**src/rtl/pcc_sched_pkg.sv**
```systemverilog
// Shared definitions for the pcc sequential scheduler: FSM states, the default
// slice widths of the pcc_2_6 compare family, and the vote-count width helper.
package pcc_sched_pkg;

    // Scheduler states: wait for a sample, walk the neurons, hold the result.
    typedef enum logic [1:0] {
        ST_IDLE = 2'd0,
        ST_RUN  = 2'd1,
        ST_DONE = 2'd2
    } sched_state_t;

    // Default widths of the shared pcc_2_6 unit (2 positive, 6 negative inputs).
    localparam int DEF_POS_W = 2;
    localparam int DEF_NEG_W = 6;

    // Width needed to count 0..n votes without wrapping.
    function automatic int score_width(input int n);
        return $clog2(n + 1);
    endfunction

endpackage

```
**src/rtl/pcc_seq_sched.sv**
```systemverilog
// Time-multiplexes one external pos/neg popcount-compare unit across NEURONS
// binary neurons. A sample is latched on the input handshake, each neuron's
// slice pair is presented to the shared pcc for one cycle, and the 1-bit
// decisions are gathered into out_bits with a running vote count in out_score.
//
// Handshake rules (both ports): a transfer happens on a rising clk edge where
// valid && ready are both high. valid, once raised by the producer, is not
// required to stay up; this block only ever looks at the edge where both are
// high. out_valid stays high, with out_bits/out_score stable, until accepted.
module pcc_seq_sched
    import pcc_sched_pkg::*;
#(
    parameter int NEURONS = 4,
    parameter int POS_W   = DEF_POS_W,
    parameter int NEG_W   = DEF_NEG_W,
    parameter int SCORE_W = score_width(NEURONS)
) (
    input  logic                     clk,
    input  logic                     rst_n,
    input  logic                     in_valid,
    output logic                     in_ready,
    input  logic [NEURONS*POS_W-1:0] in_pos,
    input  logic [NEURONS*NEG_W-1:0] in_neg,
    output logic [POS_W-1:0]         pcc_pos,
    output logic [NEG_W-1:0]         pcc_neg,
    input  logic                     pcc_out,
    output logic                     out_valid,
    input  logic                     out_ready,
    output logic [NEURONS-1:0]       out_bits,
    output logic [SCORE_W-1:0]       out_score,
    output logic                     busy
);

    // Neuron index only needs to reach NEURONS-1.
    localparam int               IDX_W    = (NEURONS > 1) ? $clog2(NEURONS) : 1;
    localparam logic [IDX_W-1:0] LAST_IDX = IDX_W'(NEURONS - 1);

    sched_state_t state_q;
    sched_state_t state_d;

    logic [IDX_W-1:0]         idx_q;
    logic [NEURONS*POS_W-1:0] pos_q;
    logic [NEURONS*NEG_W-1:0] neg_q;
    logic [NEURONS-1:0]       res_q;
    logic [SCORE_W-1:0]       score_q;

    // Control strobes produced by the FSM and consumed by the datapath.
    logic load;     // accept a new sample this edge
    logic step;     // record the current neuron's decision this edge
    logic last;     // current neuron is the final one

    assign last = (idx_q == LAST_IDX);

    // FSM state register.
    always_ff @(posedge clk) begin
        if (!rst_n) begin
            state_q <= ST_IDLE;
        end else begin
            state_q <= state_d;
        end
    end

    // FSM next-state and handshake/control decode.
    always_comb begin
        state_d   = state_q;
        in_ready  = 1'b0;
        out_valid = 1'b0;
        busy      = 1'b0;
        load      = 1'b0;
        step      = 1'b0;
        unique case (state_q)
            ST_IDLE: begin
                in_ready = 1'b1;
                if (in_valid) begin
                    load    = 1'b1;
                    state_d = ST_RUN;
                end
            end
            ST_RUN: begin
                busy = 1'b1;
                step = 1'b1;
                if (last) begin
                    state_d = ST_DONE;
                end
            end
            ST_DONE: begin
                out_valid = 1'b1;
                // A new sample may only enter as the current result leaves,
                // which gives zero-bubble back-to-back operation.
                in_ready  = out_ready;
                if (out_ready) begin
                    if (in_valid) begin
                        load    = 1'b1;
                        state_d = ST_RUN;
                    end else begin
                        state_d = ST_IDLE;
                    end
                end
            end
            default: begin
                state_d = ST_IDLE;
            end
        endcase
    end

    // Sample latch: the input bus is only sampled on the accept edge.
    always_ff @(posedge clk) begin
        if (!rst_n) begin
            pos_q <= '0;
            neg_q <= '0;
        end else if (load) begin
            pos_q <= in_pos;
            neg_q <= in_neg;
        end
    end

    // Neuron index: restarts on load, advances each RUN cycle, wraps after the last.
    always_ff @(posedge clk) begin
        if (!rst_n) begin
            idx_q <= '0;
        end else if (load) begin
            idx_q <= '0;
        end else if (step) begin
            idx_q <= last ? '0 : idx_q + 1'b1;
        end
    end

    // Result and vote accumulators: cleared on load, one decision per RUN cycle.
    // The count cannot exceed NEURONS, so SCORE_W bits never wrap.
    always_ff @(posedge clk) begin
        if (!rst_n) begin
            res_q   <= '0;
            score_q <= '0;
        end else if (load) begin
            res_q   <= '0;
            score_q <= '0;
        end else if (step) begin
            res_q[idx_q] <= pcc_out;
            score_q      <= score_q + SCORE_W'(pcc_out);
        end
    end

    // Slice steering to the shared pcc; quiet (all zero) outside RUN.
    always_comb begin
        pcc_pos = '0;
        pcc_neg = '0;
        if (state_q == ST_RUN) begin
            pcc_pos = pos_q[idx_q*POS_W +: POS_W];
            pcc_neg = neg_q[idx_q*NEG_W +: NEG_W];
        end
    end

    assign out_bits  = res_q;
    assign out_score = score_q;

endmodule

```
**config.mk**
```make
export PLATFORM = asap7
export DESIGN_NAME = pcc_seq_sched
export DESIGN_NICKNAME = d
export VERILOG_FILES = /design/src/rtl/pcc_sched_pkg.sv /design/src/rtl/pcc_seq_sched.sv
export SDC_FILE = /design/constraint.sdc
export NUM_CORES = 1
export LEC_CHECK = 0
export ABC_AREA = 1
export BUFFER_PORTS_ARGS = -buffer_cell BUFx2_ASAP7_75t_R
export CAP_MARGIN = 10
export CORE_ASPECT_RATIO = 0.7
export CORE_UTILIZATION = 25
export CORNER = BC
export CTS_BUF_LIST = BUFx8_ASAP7_75t_R
export CTS_CLUSTER_DIAMETER = 8
export DETAILED_ROUTE_END_ITERATION = 8
export PLACE_DENSITY = 0.49
export SLEW_MARGIN = 25
export SYNTH_ARGS = -nofsm -noshare
export SYNTH_HDL_FRONTEND = slang
export SYNTH_SLANG_ARGS = --single-unit
```
**constraint.sdc**
```tcl
# times in ps, capacitances in fF
create_clock -name clk -period 190 [get_ports clk]
set_input_delay 38 -clock clk [delete_from_list [all_inputs] [get_ports clk]]
set_output_delay 38 -clock clk [all_outputs]
set_load 0.5 [all_outputs]
```
==> results of run 1 <==
registers in the layout (all words and copies together) (netlist names):
name       count
neg_q         24
pos_q          8
out_bits       4
out_score      3
idx_q          2
state_q        2
routing by layer:
layer	global-route usage, %	up-vias
M1	-	919
M2	12.0	1152
M3	7.02	91
M4	2.25	36
M5	1.40	0
M6	0	0
M7	0	-
how the worst max path moves through the flow:
stage                                  from  cells after the start                     end
floorplan           state_q[0]$_SDFFE_PN0P_                      6  neg_q[10]$_SDFFE_PN0P_
global placement      idx_q[1]$_SDFFE_PP0P_                      4              pcc_neg[5]
detailed placement    idx_q[1]$_SDFFE_PP0P_                      4              pcc_neg[3]
CTS                   idx_q[1]$_SDFFE_PP0P_                      5              pcc_neg[5]
global route          idx_q[1]$_SDFFE_PP0P_                      5              pcc_pos[1]
finish                idx_q[1]$_SDFFE_PP0P_                      6              pcc_neg[5]
worst max-delay path: cells and delay by family (launching register included):
family	cells	cell delay [ps]
compound gates	2	21
buf+inv	3	49
flops	1	55
simple gates	1	7
per-stage QoR:
step | TNS, ps | instances | setup WS, ps | instance area (µm²)
6_report | -158 | 377 | -20.5 | 40.1
5_1_grt | -197 | 377 | -26.0 | 40.1
4_1_cts | -153 | 373 | -19.5 | 39.6
3_5_place_dp | 0 | 359 | 17.2 | 37.7
3_3_place_gp | 0 | 359 | 17.7 | 37.7
2_1_floorplan | 0 | 239 | 39.3 | 33.0
layout make-up:
type                            count  area share [%]
Inverter                           49            5.78
Clock buffer                        5            2.18
Sequential cell                    43            31.3
Multi-Input combinational cell    135            39.9
Timing Repair Buffer               72            15.1
Clock inverter                      3           0.581
Tap cell                           70            5.09
power by group through the flow:
| stage | registers (mW) | logic [mW] | clock network [mW] |
|---|---|---|---|
| after floorplan | 0.399 | 0.131 | 0 |
| after CTS | 0.392 | 0.160 | 0.261 |
| after global routing | 0.393 | 0.169 | 0.270 |
| final | 0.392 | 0.160 | 0.257 |
| after global placement | 0.402 | 0.156 | 0 |
| after detailed placement | 0.402 | 0.157 | 0 |
cells in the mapped netlist:
library cell and n:
AND2x2 4, AND2x4 1, AND3x1 5, AO21x1 3, AOI211x1 1, AOI21x1 45, AOI22x1 16, BUFx10 1
BUFx12f 5, BUFx3 2, BUFx4f 3, BUFx6f 3, DFFHQNx1 43, INVx1 43, INVx2 5, INVx8 1
NAND2x1 2, NAND2x2 1, NOR2x1 6, NOR2x2 7, NOR3x1 1, OA21x2 5, OAI21x1 35, OR4x1 1
kinds of logic after synthesis:
kind of cell    Yosys count
compound gates          105
buf+inv                  63
flops                    43
simple gates             28
timing repair:
item,CTS,global route
pin swaps,3,1
setup buffers,6,2
gates cloned,0,2
setup endpoints to repair,9,8
gates resized for setup,6,6
==> impl_metrics.ini, run 1 <==
[outcome]
outcome = complete, but fails checks
violations = negative setup slack

[global_route]
grt_max_degree = 20
track_usage_pct = 4.57
overflow = 0
grt_pass1_vias = 2102
grt_pass1_wl_um = 1040

[power_and_ir_drop]
p_leak_nw = 22.7
combPwrFrac_pct = 19.8
net-switching-power_mw = 0.245
power.total_mw = 0.809
power_frac_seq_pct = 48.4
p_sw_share_pct = 30.3
power_density_mw_per_mm2 = 20200
clkPwrFrac_pct = 31.8
ir_worst_vdd_mv = 4.09
internal_power_mw = 0.564

[worst_setup_path]
r2r_slack_ps = 24
critPathMaxStageDelay_ps = 55
r2r_end = neg_q[3]$_SDFFE_PN0P_
path_cells = BUFx6f, NOR2x2, BUFx6f, AOI22x1, AOI21x1, BUFx3
crit_path_frequent_cell = BUFx6f
rr_worst_depth = 7
cp_slowest_cell = DFFHQNx2
worstPathArrival_ps = 173
r2r-start = state_q[1]$_SDFFE_PN0P_
required_ps = 152
critical_path_class = reg -> out
crit_path_max_fanout = 7
end_kind = output port
crit_path_start_kind = flip-flop

[logic_synthesis]
synth-seq-area-share_pct = 38.0
yosysWarningCount = 1
synth_area_um2 = 33.0
synth.area.top_cells = DFFHQNx1 (38%), AOI21x1 (16%), OAI21x1 (12%)
syn_nets = 276
synth_top_cell_area_share_pct = 38.0
synth_comb_area_leader = compound AO/OA/AOI/OAI gates
synth_compound_area_share_pct = 38.2
synth_cell_types = 24
yosys.area_share.adder_pct = 0
synthCells = 239
synth_area_leader_cell = DFFHQNx1
synthSimpleGateAreaFrac_pct = 9.28
synth-xor-area-share_pct = 0
synth_seq_cells = 43
syn_avg_cell_area_um2 = 0.138

[sta]
max_freq_mhz = 4750
timing.final.ws_setup_ps = -20.5
fin_crit_ps = 211
clock_skew_ps = 1.81
hold_violations = 0
slew_headroom_pct = 81.4
finalCritPeriodShare_pct = 111
timing.hold.ws_ps = 13.3
setup_violations = 8
max_slew.worst_pin.slew_ps = 59.5
slew_violations = 0
grt_setup_unrepaired = true

[cells_and_area]
areaGrowthSynthToFinish_pct = 21.6
multi_input_area_um2 = 16.0
final_util_pct = 31.1
drive_gt1_share_pct = 35.5
diodes = 0
regArea_um2 = 12.6
mostFrequentLayoutCells = BUFx2 (48), AOI21x1 (45), INVx1 (43)
fin_nets = 343
mostFrequentLayoutCell = BUFx2
nFillCells = 631

[detailed_routing]
drt.antenna.violating_nets = 0
wl_um = 671
top_layer_used = M5
drc = 0
wl_m4_um = 54
wl_m3_um = 257
dr.pass1.iters = 2
via_per_inst = 5.83
wl_m2_um = 333
wl_per_cell_um = 1.78
drt_iter0_drc = 40
via_count = 2198

[clocking]
clock_path_buffers = 2
insertion_delay_ps = 37
numClockSinks = 43
holdBufCountCts = 0
cts_tree = done
clk_pin_slew_ps = 13
cts_root_buf = BUFx8
htree_levels = 2
cts_buffers = 5

[die]
die_h_um = 11.6
ioPinCount = 55
num_rows = 35
die_x_um = 15.7
coreArea_um2 = 129
initial_core_util_pct = 25.6
die-area_um2 = 183

[hold_path]
hold_class = in -> reg
whs_path_depth = 3
hold_end = neg_q[21]$_SDFFE_PN0P_
holdCritStartpoint = in_neg[21]

[place]
place_congestion = 0.504
dp_hpwl_um = 543
portBuffers = 54

[run]
max_cap_viol_count = 0
(Power assumes the default switching activity.)
==> run 2, diff against run 1 <==
clock period = 240 ps   (was 190 ps; I/O delays follow)
==> run 2 against run 1 <==
  * Routed wire length is 1.0% lower
  * The run now ends clean
  * First-iteration DRC count decreased by 2.5%
  * Design area fell by 5.7%
  * Clock power is 23% lower
  * Core utilization decreased by 1.8 points
  * Final cell count fell by 4.8%
  * Critical path type unchanged
  * Critical endpoint is now pcc_neg[0]
  * Setup slack better by 28 ps
  * Die area stayed put
  * Non-clock buffer count down 16
==> impl_metrics.ini, run 2 (synthesis results as in run 1) <==
[place]
place_congestion = 0.500
portBuffers = 54
dpl_worst_slack_ps = 36.7
dp_hpwl_um = 513
dp.cells = 351

[clocking]
post_cts_resized = 1
insertion_delay_ps = 37
htree_levels = 2
cts_root_buf = BUFx8
holdBufCountCts = 0
cts_tree = done
clock_path_buffers = 2
clk_pin_slew_ps = 14
cts_buffers = 5
post-cts-setup-buffers = 0
numClockSinks = 43

[hold_path]
holdCritStartpoint = in_neg[15]
hold_class = in -> reg

[cells_and_area]
fin_nets = 325
regMostFlops = neg_q
drive_gt1_share_pct = 30.8
nFillCells = 620
areaGrowthSynthToFinish_pct = 14.7
diodes = 0
instances_no_fill = 359
largest_reg_flops = 24
mostFrequentLayoutCell = BUFx2
mostFrequentLayoutCells = BUFx2 (54), AOI21x1 (45), INVx1 (44)

[power_and_ir_drop]
p_leak_nw = 20.0
net-switching-power_mw = 0.186
clkPwrFrac_pct = 31.7
combPwrFrac_pct = 18.6
power.total_mw = 0.624
power_frac_seq_pct = 49.7
internal_power_mw = 0.437
p_sw_share_pct = 29.9
ir_worst_vdd_mv = 3.89
power_density_mw_per_mm2 = 16500

[sta]
hold_violations = 0
clock_skew_ps = 2.27
max_freq_mhz = 4310
fin_crit_ps = 232
slew_violations = 0
setup_violations = 0
finalCritPeriodShare_pct = 96.8
slew_headroom_pct = 40.1
max_slew.worst_pin.slew_ps = 192
timing.final.ws_setup_ps = 7.77
grt_setup_unrepaired = false
tns_ps = 0

[detailed_routing]
drt.antenna.violating_nets = 0
wl_per_cell_um = 1.85
drt_iter0_drc = 39
dr.pass1.iters = 2
via_per_inst = 5.93
via_count = 2130
wl_um = 664
drc = 0

[die]
die_h_um = 11.6
die_x_um = 15.7
num_rows = 35
initial_core_util_pct = 25.6
coreArea_um2 = 129
die-area_um2 = 183
ioPinCount = 55

[worst_setup_path]
end_kind = output port
r2r-start = state_q[0]$_SDFFE_PN0P_
cp_slowest_cell = DFFHQNx2
worstPathArrival_ps = 184
path_cells = INVx2, NOR2x2, AOI22x1, AOI21x1, BUFx2
crit_path_start_kind = flip-flop
crit_start = idx_q[0]$_SDFFE_PP0P_
critical_path_class = reg -> out
required_ps = 192
crit_path_max_fanout = 10
critPathMaxStageDelay_ps = 54

[run]
max_cap_viol_count = 0

[global_route]
grt_max_degree = 65
overflow = 0
grt_pass1_vias = 2047
track_usage_pct = 4.61
grt_pass1_wl_um = 1040

[outcome]
outcome = finished clean
==> run 2: worst max-delay path, delay by kind of cell (launching register included) <==
kind,cells,cell delay (ps)
AOI/OAI and AO/OA,2,33
buffers and inverters,2,31
DFF,1,54
and+or+nand+nor,1,26
==> run 2: final cells by class <==
class	instances	area (µm²)	share of cell area, %
tap	70	2.04	5.39
clock buffer	5	0.875	2.31
sequential	43	12.6	33.2
multi-input combinational	133	15.7	41.4
clock inverter	3	0.190	0.501
timing repair buffer	56	4.17	11.0
inverter	49	2.35	6.20
==> run 2: metrics by stage <==
step / hold slack, ps / cell area (µm²) / util (%)
after global routing: 23.1 / 37.9 / 29.3
final: 23.8 / 37.9 / 29.3
after global placement: 36.0 / 36.7 / 28.5
after floorplan: 35.1 / 33.0 / -
after detailed placement: 36.2 / 36.7 / 28.5
after CTS: 23.2 / 37.8 / 29.3
==> run 2: routing by layer <==
metal	wire length (µm)	part of all wire, %	GRT usage (%)
M3	254	38	7.22
M4	56	8.4	2.31
M7	0	0	0
M5	32	4.8	1.77
M6	0	0	0
M2	320	48	11.6
==> run 2: worst paths after layout <==
path,endpoint,slack (ps),cells after the start
worst min register to register,neg_q[22]$_SDFFE_PN0P_,36,1
worst min-delay path,neg_q[15]$_SDFFE_PN0P_,24,3
worst max register to register,neg_q[10]$_SDFFE_PN0P_,23,5
worst max-delay path,pcc_neg[0],8,5
==> run 2: power by group through the flow <==
stage	registers (mW)	clock network [mW]	logic, mW
after detailed placement	0.318	0	0.116
after global routing	0.311	0.211	0.122
after CTS	0.310	0.202	0.116
final	0.310	0.198	0.116
after global placement	0.318	0	0.116
after floorplan	0.316	0	0.104
==> run 3, diff against run 2 <==
ABC_AREA = 0   (was 1)
CAP_MARGIN = not set   (was 10)
CORE_UTILIZATION = 44   (was 25)
PLACE_DENSITY = 0.72   (was 0.49)
==> run 3 against run 2 <==
  * Total power rose by 4.2%
  * Final cell count is 8.4% lower
  * Via count increased by 5.8%
  * Core utilization is 24 points higher
  * Hold slack improved by 6.3 ps
==> impl_metrics.ini, run 3 <==
[cells_and_area]
regMostFlops = neg_q
drive_gt1_share_pct = 49.8
mostFrequentLayoutCell = BUFx2
final_util_pct = 53.2
areaGrowthSynthToFinish_pct = 17.6
fin_nets = 315
largest_reg_flops = 24
mostFrequentLayoutCells = BUFx2 (54), OA211x2 (52), DFFHQNx1 (43)
diodes = 0

[logic_synthesis]
synth_seq_cells = 43
synth-seq-area-share_pct = 42.0
yosysWarningCount = 1
syn_avg_cell_area_um2 = 0.129
synth_top_cell_area_share_pct = 42.0
synth_ff_type = DFFHQNx1
synth_area_um2 = 29.8
synth_commonest_cells = OA211x2 (52), DFFHQNx1 (43), NAND2x1 (34)
syn_nets = 268
synth_most_common_cell = OA211x2
synth_area_leader_cell = DFFHQNx1
synth-async-reset-ratio_pct = 0
synth.area.top_cells = DFFHQNx1 (42%), OA211x2 (20%), NAND2x1 (10%)
synthCells = 231
synth_cell_types = 20

[worst_setup_path]
r2r_slack_ps = 64
r2r-start = state_q[0]$_SDFFE_PN0P_
required_ps = 192
critPathTopFamily = compound AO/OA/AOI/OAI gates
critPathMaxStageDelay_ps = 39
r2r_end = neg_q[15]$_SDFFE_PN0P_
cp_slowest_cell = DFFHQNx1
crit_path_max_fanout = 24
path_cells = BUFx3, NAND2x1, OA211x2, OA21x2, BUFx2
cp_num_buf_inv = 2
crit_path_start_kind = flip-flop
worstPathArrival_ps = 178
end_kind = output port
critical_path_class = reg -> out
rr_worst_depth = 5

[detailed_routing]
drt_iter0_drc = 66
via_per_inst = 6.85
wl_per_cell_um = 1.79
via_count = 2253
dr.pass1.iters = 4
wl_um = 590
drc = 0
drt.antenna.violating_nets = 0

[clocking]
clock_path_buffers = 2
post-cts-setup-buffers = 0
cts_buffers = 5
post_cts_resized = 0
numClockSinks = 43
htree_levels = 2
cts_root_buf = BUFx8
clk_pin_slew_ps = 14
insertion_delay_ps = 37
holdBufCountCts = 0
cts_tree = done

[global_route]
track_usage_pct = 7.06
grt_pass1_vias = 2057
grt_max_degree = 36
overflow = 0
grt_pass1_wl_um = 930

[sta]
grt_setup_unrepaired = false
max_slew.worst_pin.slew_ps = 77.3
finalCritPeriodShare_pct = 94.4
slew_headroom_pct = 75.8
hold_violations = 0
max_freq_mhz = 4420
tns_ps = 0
slew_violations = 0
timing.hold.ws_ps = 30.1
clock_skew_ps = 2.61
fin_crit_ps = 226
setup_violations = 0

[place]
dp_hpwl_um = 422
portBuffers = 54
place_congestion = 0.532

[die]
ioPinCount = 55
die_h_um = 8.89
die-area_um2 = 105
initial_core_util_pct = 45.2
die_x_um = 11.8
coreArea_um2 = 66.0
num_rows = 25

[power_and_ir_drop]
p_sw_share_pct = 23.9
ir_worst_vdd_mv = 5.35
net-switching-power_mw = 0.155
combPwrFrac_pct = 18.5
power_frac_seq_pct = 47.2
power_density_mw_per_mm2 = 18500
internal_power_mw = 0.494
clkPwrFrac_pct = 34.3
p_leak_nw = 21.7

[hold_path]
whs_path_depth = 2
holdCritStartpoint = in_pos[3]
hold_class = in -> reg
hold_end = pos_q[3]$_SDFFE_PN0P_

[run]
max_cap_viol_count = 0

[outcome]
outcome = finished clean
==> run 3: cell count changes after synthesis, moves of 13 or more <==
cell	delta
AO21x1	+15
AOI21x1	-45
AOI22x1	-16
BUFx2	+14
INVx1	-13
NAND2x1	+32
OA211x2	+52
OAI21x1	-34
==> run 3: worst register-to-register path, stage by stage, from the launching register on <==
cell and delay, ps:
DFFHQNx1 55, OA21x2 25, NAND2x2 8, BUFx3 30, NAND2x1 27, OA211x2 21
==> run 3: stage by stage <==
step	instance area [µm²]	setup slack [ps]	std cells	power, mW
floorplan	29.8	55.2	231	0.415
global placement	33.8	56.5	321	0.434
detailed placement	33.8	55.5	321	0.434
CTS	35.1	15.6	329	0.652
global route	35.1	8.08	329	0.666
finish	35.1	13.6	329	0.650
==> run 3: logic make-up (layout without fill, tap and decap cells) <==
logic type	Yosys count	in the layout	synth area share, %
AO/OA/AOI/OAI	83	83	30.1
XOR/XNOR	2	2	1.07
buffers and inverters	50	98	10.8
flip-flops	43	43	42.0
AND/OR/NAND/NOR	53	53	16.0
==> run 3: cell type report <==
class	count	area (µm²)
multi-input combinational	138	14.1
clock inverter	1	0.0437
fill	360	30.9
tap	50	1.46
clock buffer	7	1.22
inverter	30	1.31
timing repair buffer	60	4.46
sequential	43	12.5
==> run 3: how the worst max path moves through the flow <==
stage	start	endpoint	slack, ps	cells past startpoint
final	idx_q[0]$_SDFFE_PP0P_	pcc_neg[2]	14	5
after global routing	idx_q[0]$_SDFFE_PP0P_	pcc_neg[2]	8	5
after CTS	idx_q[0]$_SDFFE_PP0P_	pcc_neg[2]	16	5
after detailed placement	idx_q[0]$_SDFFE_PP0P_	pcc_neg[2]	56	5
after global placement	idx_q[0]$_SDFFE_PP0P_	pcc_neg[2]	56	5
after floorplan	idx_q[0]$_SDFFE_PP0P_	pcc_neg[3]	55	5
==> run 3: routing by layer <==
metal  part of all wire [%]  global-route usage, %  vias up  routed length [µm]
M1                        -                      -      888                   -
M2                       42                   17.4     1194                 249
M3                       41                   11.5      138                 241
M4                       11                   3.25       33                  66
M5                      5.4                   2.82        0                  32
M6                        0                      0        0                   0
M7                        0                      0        -                   0
==> run 3: power groups by stage <==
stage	clock, mW	sequential [mW]	combinational [mW]
floorplan	0	0.312	0.102
global placement	0	0.315	0.119
detailed placement	0	0.315	0.120
CTS	0.225	0.307	0.120
global route	0.233	0.308	0.126
finish	0.223	0.307	0.120
